<file path="src/rtl/shift_frame_reg.sv">
// Universal shift register: hold / shift right / shift left / parallel load, with clock enable.
// A shift counter raises a one-cycle frame strobe once WIDTH bits have been shifted in.
module shift_frame_reg #(
  parameter int WIDTH = 4,
  parameter int CNT_W = 3
) (
  input  logic             clk,
  input  logic             clear,
  input  logic             en,
  input  logic [1:0]       mode,
  input  logic             sin,
  input  logic [WIDTH-1:0] pdata,
  output logic [WIDTH-1:0] q,
  output logic             sout,
  output logic [CNT_W-1:0] bit_cnt,
  output logic             frame_valid
);

  localparam logic [1:0] MODE_HOLD  = 2'b00;
  localparam logic [1:0] MODE_RIGHT = 2'b01;
  localparam logic [1:0] MODE_LEFT  = 2'b10;
  localparam logic [1:0] MODE_LOAD  = 2'b11;

  localparam logic [CNT_W-1:0] CNT_LAST = CNT_W'(WIDTH - 1);
  localparam logic [CNT_W-1:0] CNT_ONE  = CNT_W'(1);

  logic [WIDTH-1:0] q_q, q_d;
  logic [CNT_W-1:0] cnt_q, cnt_d;
  logic             fv_q, fv_d;
  logic             shift_edge;

  assign shift_edge = en && (mode == MODE_RIGHT || mode == MODE_LEFT);

  always_comb begin
    q_d   = q_q;
    cnt_d = cnt_q;
    fv_d  = 1'b0;
    if (en) begin
      case (mode)
        MODE_RIGHT: q_d = {sin, q_q[WIDTH-1:1]};
        MODE_LEFT:  q_d = {q_q[WIDTH-2:0], sin};
        MODE_LOAD: begin
          q_d   = pdata;
          cnt_d = '0;
        end
        default:    q_d = q_q;
      endcase
    end
    // The counter ignores direction: any mix of left and right shifts makes up a frame.
    if (shift_edge) begin
      if (cnt_q == CNT_LAST) begin
        cnt_d = '0;
        fv_d  = 1'b1;
      end else begin
        cnt_d = cnt_q + CNT_ONE;
      end
    end
  end

  always_ff @(posedge clk or negedge clear) begin
    if (!clear) begin
      q_q   <= '0;
      cnt_q <= '0;
      fv_q  <= 1'b0;
    end else begin
      q_q   <= q_d;
      cnt_q <= cnt_d;
      fv_q  <= fv_d;
    end
  end

  assign q           = q_q;
  assign bit_cnt     = cnt_q;
  assign frame_valid = fv_q;
  // sout is the bit the selected direction would push out next.
  assign sout        = (mode == MODE_LEFT) ? q_q[WIDTH-1] : q_q[0];

endmodule

</file>
<file path="config.mk">
export PLATFORM = ihp-sg13g2
export DESIGN_NAME = shift_frame_reg
export DESIGN_NICKNAME = d
export VERILOG_FILES = /design/src/rtl/shift_frame_reg.sv
export SDC_FILE = /design/constraint.sdc
export NUM_CORES = 1
export LEC_CHECK = 0
export ABC_CLOCK_PERIOD_IN_PS = 800
export BUFFER_PORTS_ARGS = -buffer_cell sg13g2_buf_2
export CAP_MARGIN = 20
export CORE_AREA = 20 20 83 86
export DETAILED_ROUTE_END_ITERATION = 10
export DIE_AREA = 0 0 103 106
export PLACE_DENSITY = 0.43
export SLEW_MARGIN = 20
export SYNTH_ARGS = -nofsm -noshare
export SYNTH_HDL_FRONTEND = slang
export SYNTH_SLANG_ARGS = --single-unit
</file>
<file path="constraint.sdc">
create_clock -name clk -period 0.8 [get_ports clk]
set_input_delay 0 -clock clk [delete_from_list [all_inputs] [get_ports clk]]
set_output_delay 0 -clock clk [all_outputs]
set_load 0.1 [all_outputs]
</file>
==> After elaboration in Yosys (flattened, before gate mapping) <==
Cells that the tools add are included.
{ "totals": {"mem_count": 0, "latch_bits": 0, "ff_bits": 8, "inputBits": 10, "mem_bits_rw": 0, "mem_bits_ro": 0} }
{ "classes": {"eq_ne": 4, "shift": 0, "multipliers": 0, "n_reduce_logical": 7, "n_bitwise": 0, "n_div": 0, "n_mux": 8, "n_lt_le_gt_ge": 0, "n_addsub": 1} }
{ "ops": {"columns": ["cell", "n"], "rows": [
  ["3-bit 2-to-1 mux", 4],
  ["4-bit one-hot mux with 3 select lines", 1],
  ["2-bit == test (second input constant)", 2],
  ["2-bit AND reduction", 2],
  ["2-bit nonzero test", 2],
  ["3-bit by 1-bit adder with 3-bit output (second input constant)", 1],
  ["3-bit by 2-bit == test with 1-bit output (second input constant)", 1],
  ["1-bit 2-to-1 mux", 3],
  ["3-bit nonzero test", 1],
  ["2-bit by 1-bit == test with 1-bit output (second input constant)", 1],
  ["1-bit logical AND", 1],
  ["1-bit logical OR", 1]
]} }

==> Logic depth before layout (Yosys ltp) <==
Gate-level depths: netlist of run 1.
{ "depth": {"depth_word": 5, "mapped_depth": 5} }

==> Worst setup path before layout of run 1 <==
No wires, ideal clock.
{ "synth_path": {"path_type": "reg-to-reg", "start": "reg q_q[2] (netlist: q[2])", "end": "reg q_q[3] (netlist: q[3])", "slack_ns": -0.168, "synth_period_minus_slack_ns": 0.968, "arrival_time_ns": 0.830, "t_required_ns": 0.662, "path_stages_with_launch": 4, "setup_ns": 0.138, "n_path_buf": 0, "path_cell_list": "dfrbpq_1 > nor2b_2 > a21oi_1 > a221oi_1"} }
{ "synth_via": {"elab_chain_len": 1} }
{ "synth_rtl": {"columns": ["element", "line", "source"], "rows": [
  ["from (decl)", "27", "logic [WIDTH-1:0] q_q, q_d;"],
  ["from (signal assigned)", "66", "q_q <= q_d;"],
  ["4-bit one-hot mux with 3 select lines", "39", "case (mode)"]
]} }
Every way passes these cells.
A chain may end at the register's enable or synchronous reset.

==> Final worst setup path of run 1 <==
{ "layout_path": {"start": "reg cnt_q[0] (netlist: bit_cnt[0])", "end": "out bit_cnt[0]"} }
{ "layout_rtl": {"columns": ["element", "line", "source"], "rows": [
  ["from (decl)", "28", "logic [CNT_W-1:0] cnt_q, cnt_d;"],
  ["from (signal assigned)", "67", "cnt_q <= cnt_d;"],
  ["to (decl)", "15", "output logic [CNT_W-1:0] bit_cnt,"]
]} }
No word-level cell between the ends.

==> results.txt, run 1 <==
* Instance count of the mapped netlist: 54
- Setup Fix Bufs, Post-CTS: 0
* Final hold violation count: 0
- The first global-routing pass estimated 3120 um of wire.
* Worst reg2reg path endpoint: q[3]$_DFFE_PN0P_
- DR WL Metal4: 0 um
- Overall power after layout: 1.38 mW
- DP Area: 1070 um^2
* Initial core utilization: 24.8%
* End point of the worst hold path: bit_cnt[0]$_DFFE_PN0P_
* Reported max-cap violation count: 0
* Average via count per standard cell: 5.91
- Pin count of the biggest net entering global routing: 9
- Buffers placed on the I/O ports in this run total 18.
- The repair_antennas step left the layout with diodes totalling 0.
- For the final database, setup skew stands at 0.114 ps.
* Synthesis-stage register bit count: 8
- Y dimension of the die: 106 um
- Drc violations: 0
- The final critical path takes up 86.2% of the cycle.
- Global routing used 2.71% of the available tracks across all layers.
- For the worst setup path, the data arrival time is 690 ps.
* Antenna violations before repair: 0
- Mapped Nets: 64
- First-pass detailed-route iteration total: 3
- Count of final setup violators: 0
- Count of warnings emitted by yosys: 1
* Cts hold-fix bufs: 0
* Detailed Place HPWL: 1600 um
- Routed wire length: 1980 um
- Metal2 Wirelength: 1110 um
- Clock tree synthesis selected as its root buffer the cell sg13g2_buf_2.
- # nets final: 88
* Post-Syn Area: 934 um^2
* RePlAce Congestion: 0.489
- The later pin in the worst-skew pair is clocked with a latency of 150 ps.
- The max-slew violation total from the final report came to 0.
- Fraction of final layout cells with drive strength greater than 1: 41.6%
- Register area share after synthesis: 42.0%
- After synthesis, the netlist uses 19 different library cells.
- After floorplanning, the core was divided into 16 placement rows.
- Clock tree from TritonCTS: done
- Combined area of the multi-input logic cells: 412 um^2
- After clock tree synthesis, the clock-pin slew on the worst setup and hold paths is 50 ps.
- Clock tree synthesis inserted a total of 3 buffers.
- Hold Startpoint: mode[1]
* Pin slew with the least headroom to its limit: 217 ps
- Dividing the detail-routed wire length by the instance count gives 25.7 um.
* Total Metal3 wirelength after detailed routing: 871 um
- Gates resized during post-CTS repair numbered 0.
- For this run the aggregate overflow at the end of global routing stands at 0.
- The layout has 276 filler cells.
- Via total after detailed routing: 455
* WHS Path Cells: 2
* Setup slack of the most critical reg-to-reg path: 150 ps
- FF+latch area: 403 um^2
- Power density over the cells: 1250 nW/um^2
- Tap Cells: 0
- I/O Pins: 19
* Total negative slack for setup checks: 0 ps
- The worst setup path is launched from a flop.
- Post-route antenna net violation count: 0
- The flow ran to the end, and the final reports show no timing, DRC or antenna violations.
- Reg2Reg Depth: 3
* Post-synthesis average cell area: 17.3 um^2
- Total die area: 10900 um^2
* Horizontal extent of the die: 103 um
- The smallest clock period supported by the final layout is computed as 690 ps.
* Crit Reg-Reg Startpoint: q[2]$_DFFE_PN0P_
- Setup repair after global routing left no endpoint under its margin.
* Critical path class: reg -> out
* Clock Tree Buf Depth: 2
- IR analysis of the VDD net gives a maximum drop of 4670 uV.
* Max_slew headroom: 91.4%
* Fmax: 1450 MHz
- The path class of the tightest hold or removal check is in -> reg.
- Layout overhead on the synthesized area: 18.3%
- CTS built an H-tree with a depth of 1.
- For this design the static power due to leakage is 169 nW.
- Kind of end point of the critical path: output pin
- CP Data Required Time: 800 ps
- For this block, the initial DRC count from the detailed router was 17.
- Number of max-fanout violations in the final report: 0
* Post-route design area: 1100 um^2
- In this run the worst path has a maximum fanout of 8.
- The tree built by TritonCTS fans out to 8 sinks.
- Core Region: 3770 um^2
- Number of global-route vias before repair: 493
## worst max-delay path: stages, from the launching register on
cell,delay [ps]
sg13g2_dfrbpq_2,230
sg13g2_buf_1,90
sg13g2_buf_2,210
## synthesized netlist by cell type
library cell | instances | area (um^2)
sg13g2_buf_16 | 2 | 90.7
sg13g2_mux2_2 | 3 | 59.9
sg13g2_nor2b_2 | 1 | 12.7
sg13g2_buf_4 | 1 | 14.5
sg13g2_inv_1 | 5 | 27.2
sg13g2_nor2_1 | 2 | 14.5
sg13g2_a221oi_1 | 1 | 14.5
sg13g2_nand2_1 | 3 | 21.8
sg13g2_o21ai_1 | 7 | 63.5
sg13g2_nand3b_1 | 1 | 12.7
sg13g2_and2_1 | 3 | 27.2
sg13g2_nor4_1 | 1 | 10.9
sg13g2_a21oi_1 | 5 | 45.4
sg13g2_a22oi_1 | 6 | 65.1
sg13g2_xnor2_1 | 1 | 14.5
sg13g2_mux2_1 | 1 | 18.1
sg13g2_nor2b_1 | 2 | 18.1
sg13g2_dfrbpq_1 | 8 | 392
sg13g2_nand4_1 | 1 | 10.9
## placed cells by master (no fill, tap or decap)
master           instances
sg13g2_a21oi_1           5
sg13g2_a221oi_1          1
sg13g2_a22oi_1           6
sg13g2_and2_1            3
sg13g2_buf_1             5
sg13g2_buf_16            1
sg13g2_buf_2            20
sg13g2_dfrbpq_1          2
sg13g2_dfrbpq_2          6
sg13g2_inv_1             5
sg13g2_mux2_2            4
sg13g2_nand2_1           3
sg13g2_nand3b_1          1
sg13g2_nand4_1           1
sg13g2_nor2_1            2
sg13g2_nor2b_1           2
sg13g2_nor2b_2           1
sg13g2_nor4_1            1
sg13g2_o21ai_1           7
sg13g2_xnor2_1           1
## final cells by class
| cell class | count | share of cell area [%] |
|---|---|---|
| sequential | 8 | 36.5 |
| timing repair buffer | 22 | 20.7 |
| multi-input combinational | 38 | 37.3 |
| inverter | 5 | 2.46 |
| clock buffer | 4 | 3.12 |
## per-stage QoR
stage / setup WS (ps) / hold slack [ps] / util, % / instances
after floorplan: 10.3 / 97.0 / - / 54
after CTS: 90.5 / 43.5 / 29.3 / 77
after detailed placement: 99.0 / 213 / 28.4 / 73
after global routing: 60.3 / 49.4 / 29.3 / 77
final: 110 / 50.0 / 29.3 / 77
after global placement: 90.5 / 214 / 28.4 / 73
## how the worst max path moves through the flow
stage                                      start                to  slack [ps]
after global routing      bit_cnt[0]$_DFFE_PN0P_        bit_cnt[0]          60
after floorplan                 q[2]$_DFFE_PN0P_  q[3]$_DFFE_PN0P_          10
final                     bit_cnt[0]$_DFFE_PN0P_        bit_cnt[0]         110
after CTS                 bit_cnt[0]$_DFFE_PN0P_        bit_cnt[0]          90
after detailed placement                 mode[0]  q[2]$_DFFE_PN0P_         100
after global placement                   mode[0]  q[2]$_DFFE_PN0P_          90
## metal layers
layer	vias up	share of wire, %	global-route usage (%)
Metal5	-	0	0
Metal4	0	0	0
Metal3	2	44	3.88
Metal2	210	56	7.49
Metal1	243	-	-
## kinds of logic (layout without fill, tap and decap cells)
group / after synthesis / in the layout / share of synthesized area [%]
buffers and inverters: 8 / 31 / 14.2
and+or+nand+nor: 14 / 14 / 13.8
xor gates and xnor gates: 1 / 1 / 1.55
AOI/OAI and AO/OA: 19 / 19 / 20.2
DFF: 8 / 8 / 42.0
muxes: 4 / 4 / 8.35
## flip-flops by register name (all words and copies together), names as in the netlist
register     cells
q                4
frame_valid      1
bit_cnt          3
## power breakdown
| group | internal (mW) | switching [mW] | total (mW) |
|---|---|---|---|
| logic | 0.155 | 0.355 | 0.511 |
| registers | 0.635 | 0.0524 | 0.688 |
| clock network | 0.0883 | 0.0929 | 0.181 |
| total | 0.879 | 0.501 | 1.38 |
(Power assumes the default switching activity.)
==> run 2, diff against run 1 <==
- ABC_AREA: default -> 1
- CTS_CLUSTER_SIZE: default -> 8
- PLACE_DENSITY: 0.43 -> 0.4
==> results.txt, run 2 <==
- The utilization after layout is 28.1% (-1.2 points).
- Post-route antenna net violation count: 0 (unchanged)
- Total negative slack for setup checks: 0 ps (unchanged)
- In the synthesized netlist, the cells that appear most often are sg13g2_nand2_1 (20), sg13g2_nand3_1 (9), sg13g2_dfrbpq_1 (8).
* Number of global-route vias before repair: 489 (-0.81%)
- The first-pass GRT wire length is 3180 um (+1.9%).
- Y dimension of the die: 106 um (unchanged)
- The maximum fanout count along the critical path came to 3 (-5).
* Cts hold-fix bufs: 0 (unchanged)
- Drt first-iter violations: 23 (+6)
- The total CTS buffers came to 3 (unchanged).
* Worst hold path type: in -> async
- The count of mapped cells out of synthesis came to 63 (+17%).
* Period minus WS final: 699 ps (+8.86 ps)
* Metal3 demand-to-capacity share in global routing: 3.55% (-0.33 points)
- The post-layout instance area came to 1060 um^2 (-3.9%).
* Drc violations: 0 (unchanged)
- Pin count of the biggest net entering global routing: 9 (unchanged)
* Category of cells accounting for the largest share of critical-path delay: buffers and inverters
- The number of placed I/O pins was 19 (unchanged).
- The fraction of Metal2 tracks used by global routing came to 7.95% (+0.46 points).
- In the layout the commonest cells are sg13g2_buf_2 (21), sg13g2_nand2_1 (20), sg13g2_nand3_1 (9).
- Cell breakdown of the critical path: inv_2 > o21ai_1 > buf_2
* PortBufs: 18 (unchanged)
- Detailed Place HPWL: 1560 um (-2.2%)
- The leakage power of the design is 169 nW (-0.13%).
- The required time reported for the critical path endpoint came to 800 ps (about the same).
- Post-synthesis average cell area: 13.3 um^2 (-23%)
- The area share of the largest cell type after synthesis was 46.8% (+4.8 points).
* Routed wire length: 1890 um (-4.5%)
* # nets final: 99 (+13%)
- Antenna diode count: 0 (unchanged)
- Antenna violations before repair: 0 (unchanged)
- Pre-CTS WS: 143 ps (+43.7 ps)
- The via-per-instance ratio was 5.15 (-13%).
* Setup slack of the most critical reg-to-reg path: 250 ps (+100 ps)
- The maximum buffer depth of the clock tree was 2 (unchanged).
- The number of warning messages in the yosys log came to 1 (unchanged).
- Tap Cells: 0 (unchanged)
- The die width came to 103 um (unchanged).
- The detailed-route via count is 448 (-1.5%).
- The layer flagged by global routing as most heavily used is Metal2.
- The largest stage delay on the critical path is 230 ps (about the same).
- The fraction of the yosys area taken by sequential cells came to 46.8% (+4.8 points).
* DP Area: 1030 um^2 (-3.4%)
* Layout overhead on the synthesized area: 26.6%
* Average wire length per cell after detail routing: 21.7 um (-15%)
* Number of flip-flops in the largest register: 4 (unchanged)
- Metal4 demand-to-capacity share in global routing: 0% (unchanged)
* Cell types occupying the most area after synthesis: sg13g2_dfrbpq_1 (47%), sg13g2_nand2_1 (17%), sg13g2_nand3_1 (9.7%)
* Number of max-fanout violations in the final report: 0 (unchanged)
- GR Overflow Total: 0 (unchanged)
- Setup repair after global routing left no endpoint under its margin.
- The biggest area contributor in the post-synthesis netlist is sg13g2_dfrbpq_1.
- The pin slew with the least headroom to its limit came to 220 ps (+3.04 ps).
- The max-slew violation total from the final report was 0 (unchanged).
* Maximum resistive drop on vdd: 4290 uV (-8.3%)
- The first-pass detailed-route iteration total came to 2 (-1).
- Fill count: 281 (+1.8%)
- Reported max-cap violation count: 0 (unchanged)
- The fraction of final layout cells sized beyond drive strength 1 was 33.3% (-8.2 points).
* Critical path class: reg -> out
- The insertion delay of the later-clocked pin in the worst-skew pair is 150 ps (about the same).
* Count of final setup violators: 0 (unchanged)
* Final setup slack of the worst path: 101 ps (-8.86 ps)
- The most common cell in the synthesized netlist is sg13g2_nand2_1.
- Setup Fix Bufs, Post-CTS: 0 (unchanged)
* Synthesis-stage register bit count: 8 (unchanged)
- The fmax came to 1430 MHz (-1.3%).
- FF+latch area: 403 um^2 (unchanged)
- Reg2Reg Depth: 4 (+1)
- STA classifies the critical path startpoint as a flop.
* Final Hold Slack: 107 ps (+57.0 ps)
* Final period util: 87.3% (+1.1 points)
* Overall power after layout: 1.32 mW (-4.5%)
- Clock Tree Root: sg13g2_buf_2
* Arrival time at the worst endpoint: 700 ps (about the same)
- The post-synth design cell area came to 838 um^2 (-10%).
* Clock transition at the registers of the reported paths: 50 ps (about the same)
- Total die area: 10900 um^2 (unchanged)
* CTS HTree Levels: 1 (unchanged)
* Resize count post-CTS: 0 (unchanged)
* Most common cell after layout, fill and taps aside: sg13g2_buf_2
- Final hold violation count: 0 (unchanged)
* Critical Path Slowest Stage Cell: sg13g2_buf_2
* Core Region: 3770 um^2 (unchanged)
- The last weighted congestion value of the routability-driven placer came to 0.476 (-2.7%).
* Worst reg2reg path endpoint: q[3]$_DFFE_PN0P_
* Number of standard-cell rows in the floorplan: 16 (unchanged)
- The final standard cell count with taps included and fillers excluded is 87 (+13%).
- The total power divided by cell area came to 1240 nW/um^2 (-0.61%).
* Buffering stage count on the worst path with inverters included: 2 (unchanged)
* Combined area of the multi-input logic cells: 415 um^2 (+0.88%)
* Crit Reg-Reg Startpoint: q[2]$_DFFE_PN0P_
- Outcome: completed
* Final Skew: 0.938 ps (+0.824 ps)
- Number of placed instances, taps included: 84 (+15%)
- The effective utilization at floorplan was 22.2% (-2.5 points).
- The global routing usage summed across all routing layers came to 2.71% (unchanged).
- Clock tree from TritonCTS: done
- The relative slew slack was 91.2% (-0.12 points).
* Kind of end point of the critical path: output pin
- Number of sinks on the clock net: 8 (unchanged)
- The synthesized net count came to 73 (+14%).
* Yosys cell types: 13 (-6)
- The most used flip-flop cell after synthesis is sg13g2_dfrbpq_1.
[run 2: changes by cell type after synthesis, sizes merged, moves of 4 or more]
cell,change
nand2,+17
nand3,+9
a22oi,-6
o21ai,-5
mux2,-4
nor2,+4
[run 2: logic make-up (layout without fill, tap and decap cells)]
logic type	Yosys count	in the layout	synth area share (%)
flip-flops	8	8	46.8
buffers and inverters	5	29	3.68
AO/OA/AOI/OAI	4	4	4.33
AND/OR/NAND/NOR	45	45	43.5
XOR/XNOR	1	1	1.73
[run 2: final cells by class]
class	instances	share of cell area, %
Timing Repair Buffer	22	18.1
Clock buffer	3	2.56
Inverter	4	2.22
Multi-Input combinational cell	50	39.1
Sequential cell	8	37.9
[run 2: worst register-to-register path: stages (launching register included)]
cell and delay [ps]:
sg13g2_dfrbpq_2 210, sg13g2_nand3_1 90, sg13g2_nand2_1 50, sg13g2_nor2_1 40, sg13g2_nor2b_1 50
[run 2: how the worst max path moves through the flow]
stage | cells after the start | endpoint | startpoint | slack, ps
2_1_floorplan | 2 | sout | q[3]$_DFFE_PN0P_ | -330
3_3_place_gp | 7 | q[3]$_DFFE_PN0P_ | mode[1] | 130
3_5_place_dp | 7 | q[3]$_DFFE_PN0P_ | mode[1] | 140
4_1_cts | 3 | sout | q[3]$_DFFE_PN0P_ | 80
5_1_grt | 3 | sout | q[3]$_DFFE_PN0P_ | 30
6_report | 3 | sout | q[3]$_DFFE_PN0P_ | 100
[run 2: power by group]
part           switching (mW)  internal, mW
Clock                  0.0814        0.0741
Combinational           0.363         0.119
Sequential             0.0433         0.637
Total                   0.487         0.830
[run 2: metal layers]
metal	share of wire, %	vias to the layer above	routed length [um]
Metal1	-	254	-
Metal2	65	194	1230
Metal3	35	0	666
Metal4	0	0	0
Metal5	0	-	0
==> run 3, diff against run 2 <==
- CORE_AREA: 20 20 83 86 -> 25 25 88 91
- DIE_AREA: 0 0 103 106 -> 0 0 113 116
==> results.txt, run 3 (synthesis gave the netlist of run 2 again) <==
- The run finished with clean final reports.
* DR WL Metal4: 14 um (+14 um)
- Setup Fix Bufs, Post-CTS: 0 (unchanged)
* Worst Path Max Fanout: 3 (unchanged)
* RePlAce Congestion: 0.484 (+1.7%)
- STA classifies the critical path startpoint as a flop.
- The startpoint identified for the worst register-to-register timing path is q[0]$_DFFE_PN0P_.
- The number of placed I/O pins came to 19 (unchanged).
- Switch share: 36.9% (-0.12 points)
* Total die area: 13100 um^2 (+20%)
- Wire length of the first global-routing pass: 2920 um (-8.1%)
* Number of global-route vias before repair: 419 (-14%)
- The worst clock skew was 0.0233 ps (-0.915 ps).
- Switching power: 492 uW (+0.97%)
- Count of final setup violators: 0 (unchanged)
- Resize count post-CTS: 0 (unchanged)
* Max_slew headroom: 91.2% (about the same)
* Worst hold path type: in -> async
- Number of sinks on the clock net: 8 (unchanged)
- In the layout the commonest cells are sg13g2_buf_2 (21), sg13g2_nand2_1 (20), sg13g2_nand3_1 (9).
* Metal2 Wirelength: 1220 um (-0.49%)
- The routed wire length per instance was 22.5 um (+3.4%).
- The critical path in this run is classified as reg -> out.
- Detailed Place HPWL: 1580 um (+1.3%)
- The pin slew with the least headroom to its limit came to 221 ps (+1.13 ps).
- Pin count of the biggest net entering global routing: 9 (unchanged)
- The final antenna-violating net count came to 0 (unchanged).
- GR Overflow Total: 0 (unchanged)
- The clock period minus worst slack came to 703 ps (+4.27 ps).
* Power density over the cells: 1270 nW/um^2 (+2.0%)
- The final net count was 97 (-2.0%).
* Antenna diode count: 0 (unchanged)
* Proportion of power drawn by the clock network: 12.9% (+1.1 points)
* Average via count per standard cell: 5.01 (-2.7%)
* Antenna violations before repair: 0 (unchanged)
- In this run the clock root is driven by a sg13g2_buf_2.
- Most common cell after layout, fill and taps aside: sg13g2_buf_2
* GRT Resource Usage Total: 2.16% (-0.55 points)
* Final Hold Slack: 102 ps (-4.74 ps)
* Worst reg2reg path endpoint: q[1]$_DFFE_PN0P_
* CTS HTree Levels: 1 (unchanged)
* Core Region: 4010 um^2 (+6.2%)
- Reg2Reg Depth: 4 (unchanged)
- Clock tree from TritonCTS: done
- Initial core utilization: 20.9% (-1.3 points)
* Total CTS buffers: 3 (unchanged)
- The number of port buffers was 18 (unchanged).
- The flop-to-flop setup slack was 250 ps (about the same).
- The detailed-route via count came to 431 (-3.8%).
- Number of placed instances, taps included: 82 (-2.4%)
* Number of max-fanout violations in the final report: 0 (unchanged)
- Maximum resistive drop on vdd: 3220 uV (-25%)
- The number of flip-flops in the largest register was 4 (unchanged).
- The power share of the sequential group is 51.0% (-0.6 points).
- Final period util: 87.9% (+0.53 points)
- The max-slew violation total from the final report is 0 (unchanged).
- Final setup slack of the worst path: 97.2 ps (-4.27 ps)
- The worst-case setup slack after placement is 131 ps (-11.7 ps).
- Layout overhead on the synthesized area: 25.8%
- The fmax came to 1420 MHz (-0.61%).
- The total Metal3 wirelength after detailed routing is 699 um (+5.0%).
* Drt first-iter violations: 20 (-13%)
- Setup repair after global routing left no endpoint under its margin.
- The final hold violation count came to 0 (unchanged).
- Reported max-cap violation count: 0 (unchanged)
* Final Non-Filler Cells: 86 (-1.1%)
- The DRC violation count after routing was 0 (unchanged).
- The combinational group share of total power is 36.1% (-0.4 points).
- The worst setup path is captured at an output pin.
- The quantity of hold-fixing buffers added after cts came to 0 (unchanged).
- Tap Cells: 0 (unchanged)
* Clock transition at the registers of the reported paths: 50 ps (about the same)
* Clock Tree Buf Depth: 2 (unchanged)
* CP Data Required Time: 800 ps (about the same)
* Standby leakage power: 187 nW (+10%)
* Y dimension of the die: 116 um (+9.4%)
- The critical path data arrival time came to 700 ps (about the same).
- The total detailed-routing wirelength came to 1930 um (+2.2%).
* First-pass detailed-route iteration total: 3 (+1)
- The internal power contribution is 842 uW (+1.5%).
- Fraction of final layout cells with drive strength greater than 1: 33.7% (+0.39 points)
- Horizontal extent of the die: 113 um (+9.7%)
- Number of standard-cell rows in the floorplan: 17 (+1)
* Clock latency at the later pin of the worst-skew pair: 150 ps (about the same)
-- run 3: final cells by class --
cell class | instances | area [um^2]
repair buffers | 20 | 178
flip-flops and latches | 8 | 403
inverters | 4 | 23.6
clock buffers | 4 | 34.5
fillers | 292 | 2960
multi-input cells | 50 | 415
-- run 3: worst max-delay path by stage --
stage / from / end
5_1_grt: q[3]$_DFFE_PN0P_ / sout
3_5_place_dp: mode[1] / q[2]$_DFFE_PN0P_
3_3_place_gp: mode[1] / q[2]$_DFFE_PN0P_
6_report: q[3]$_DFFE_PN0P_ / sout
2_1_floorplan: q[3]$_DFFE_PN0P_ / sout
4_1_cts: q[3]$_DFFE_PN0P_ / sout
-- run 3: worst max-delay path: stages, from the launching register on --
cell and delay, ps:
sg13g2_dfrbpq_2 210, sg13g2_inv_2 30, sg13g2_o21ai_1 80, sg13g2_buf_2 230
-- run 3: layer usage --
layer | track usage (%) | part of all wire (%) | up-vias
Metal1 | - | - | 252
Metal2 | 6.26 | 63 | 175
Metal3 | 2.74 | 36 | 4
Metal4 | 0 | 0.72 | 0
Metal5 | 0 | 0 | -
-- run 3: power groups by stage --
stage	Combinational, mW	Sequential, mW	Clock (mW)
3_3_place_gp	0.488	0.689	0
5_1_grt	0.510	0.689	0.200
4_1_cts	0.489	0.681	0.178
2_1_floorplan	0.139	0.920	0
3_5_place_dp	0.488	0.688	0
6_report	0.482	0.680	0.173
-- run 3: stage by stage --
stage	setup TNS, ps	power [mW]	cell area (um^2)	util [%]
after detailed placement	0	1.18	1020	25.4
after global routing	0	1.40	1050	26.3
after global placement	0	1.18	1020	25.4
after CTS	0	1.35	1050	26.3
final	0	1.33	1050	26.3
after floorplan	-332	1.06	851	-
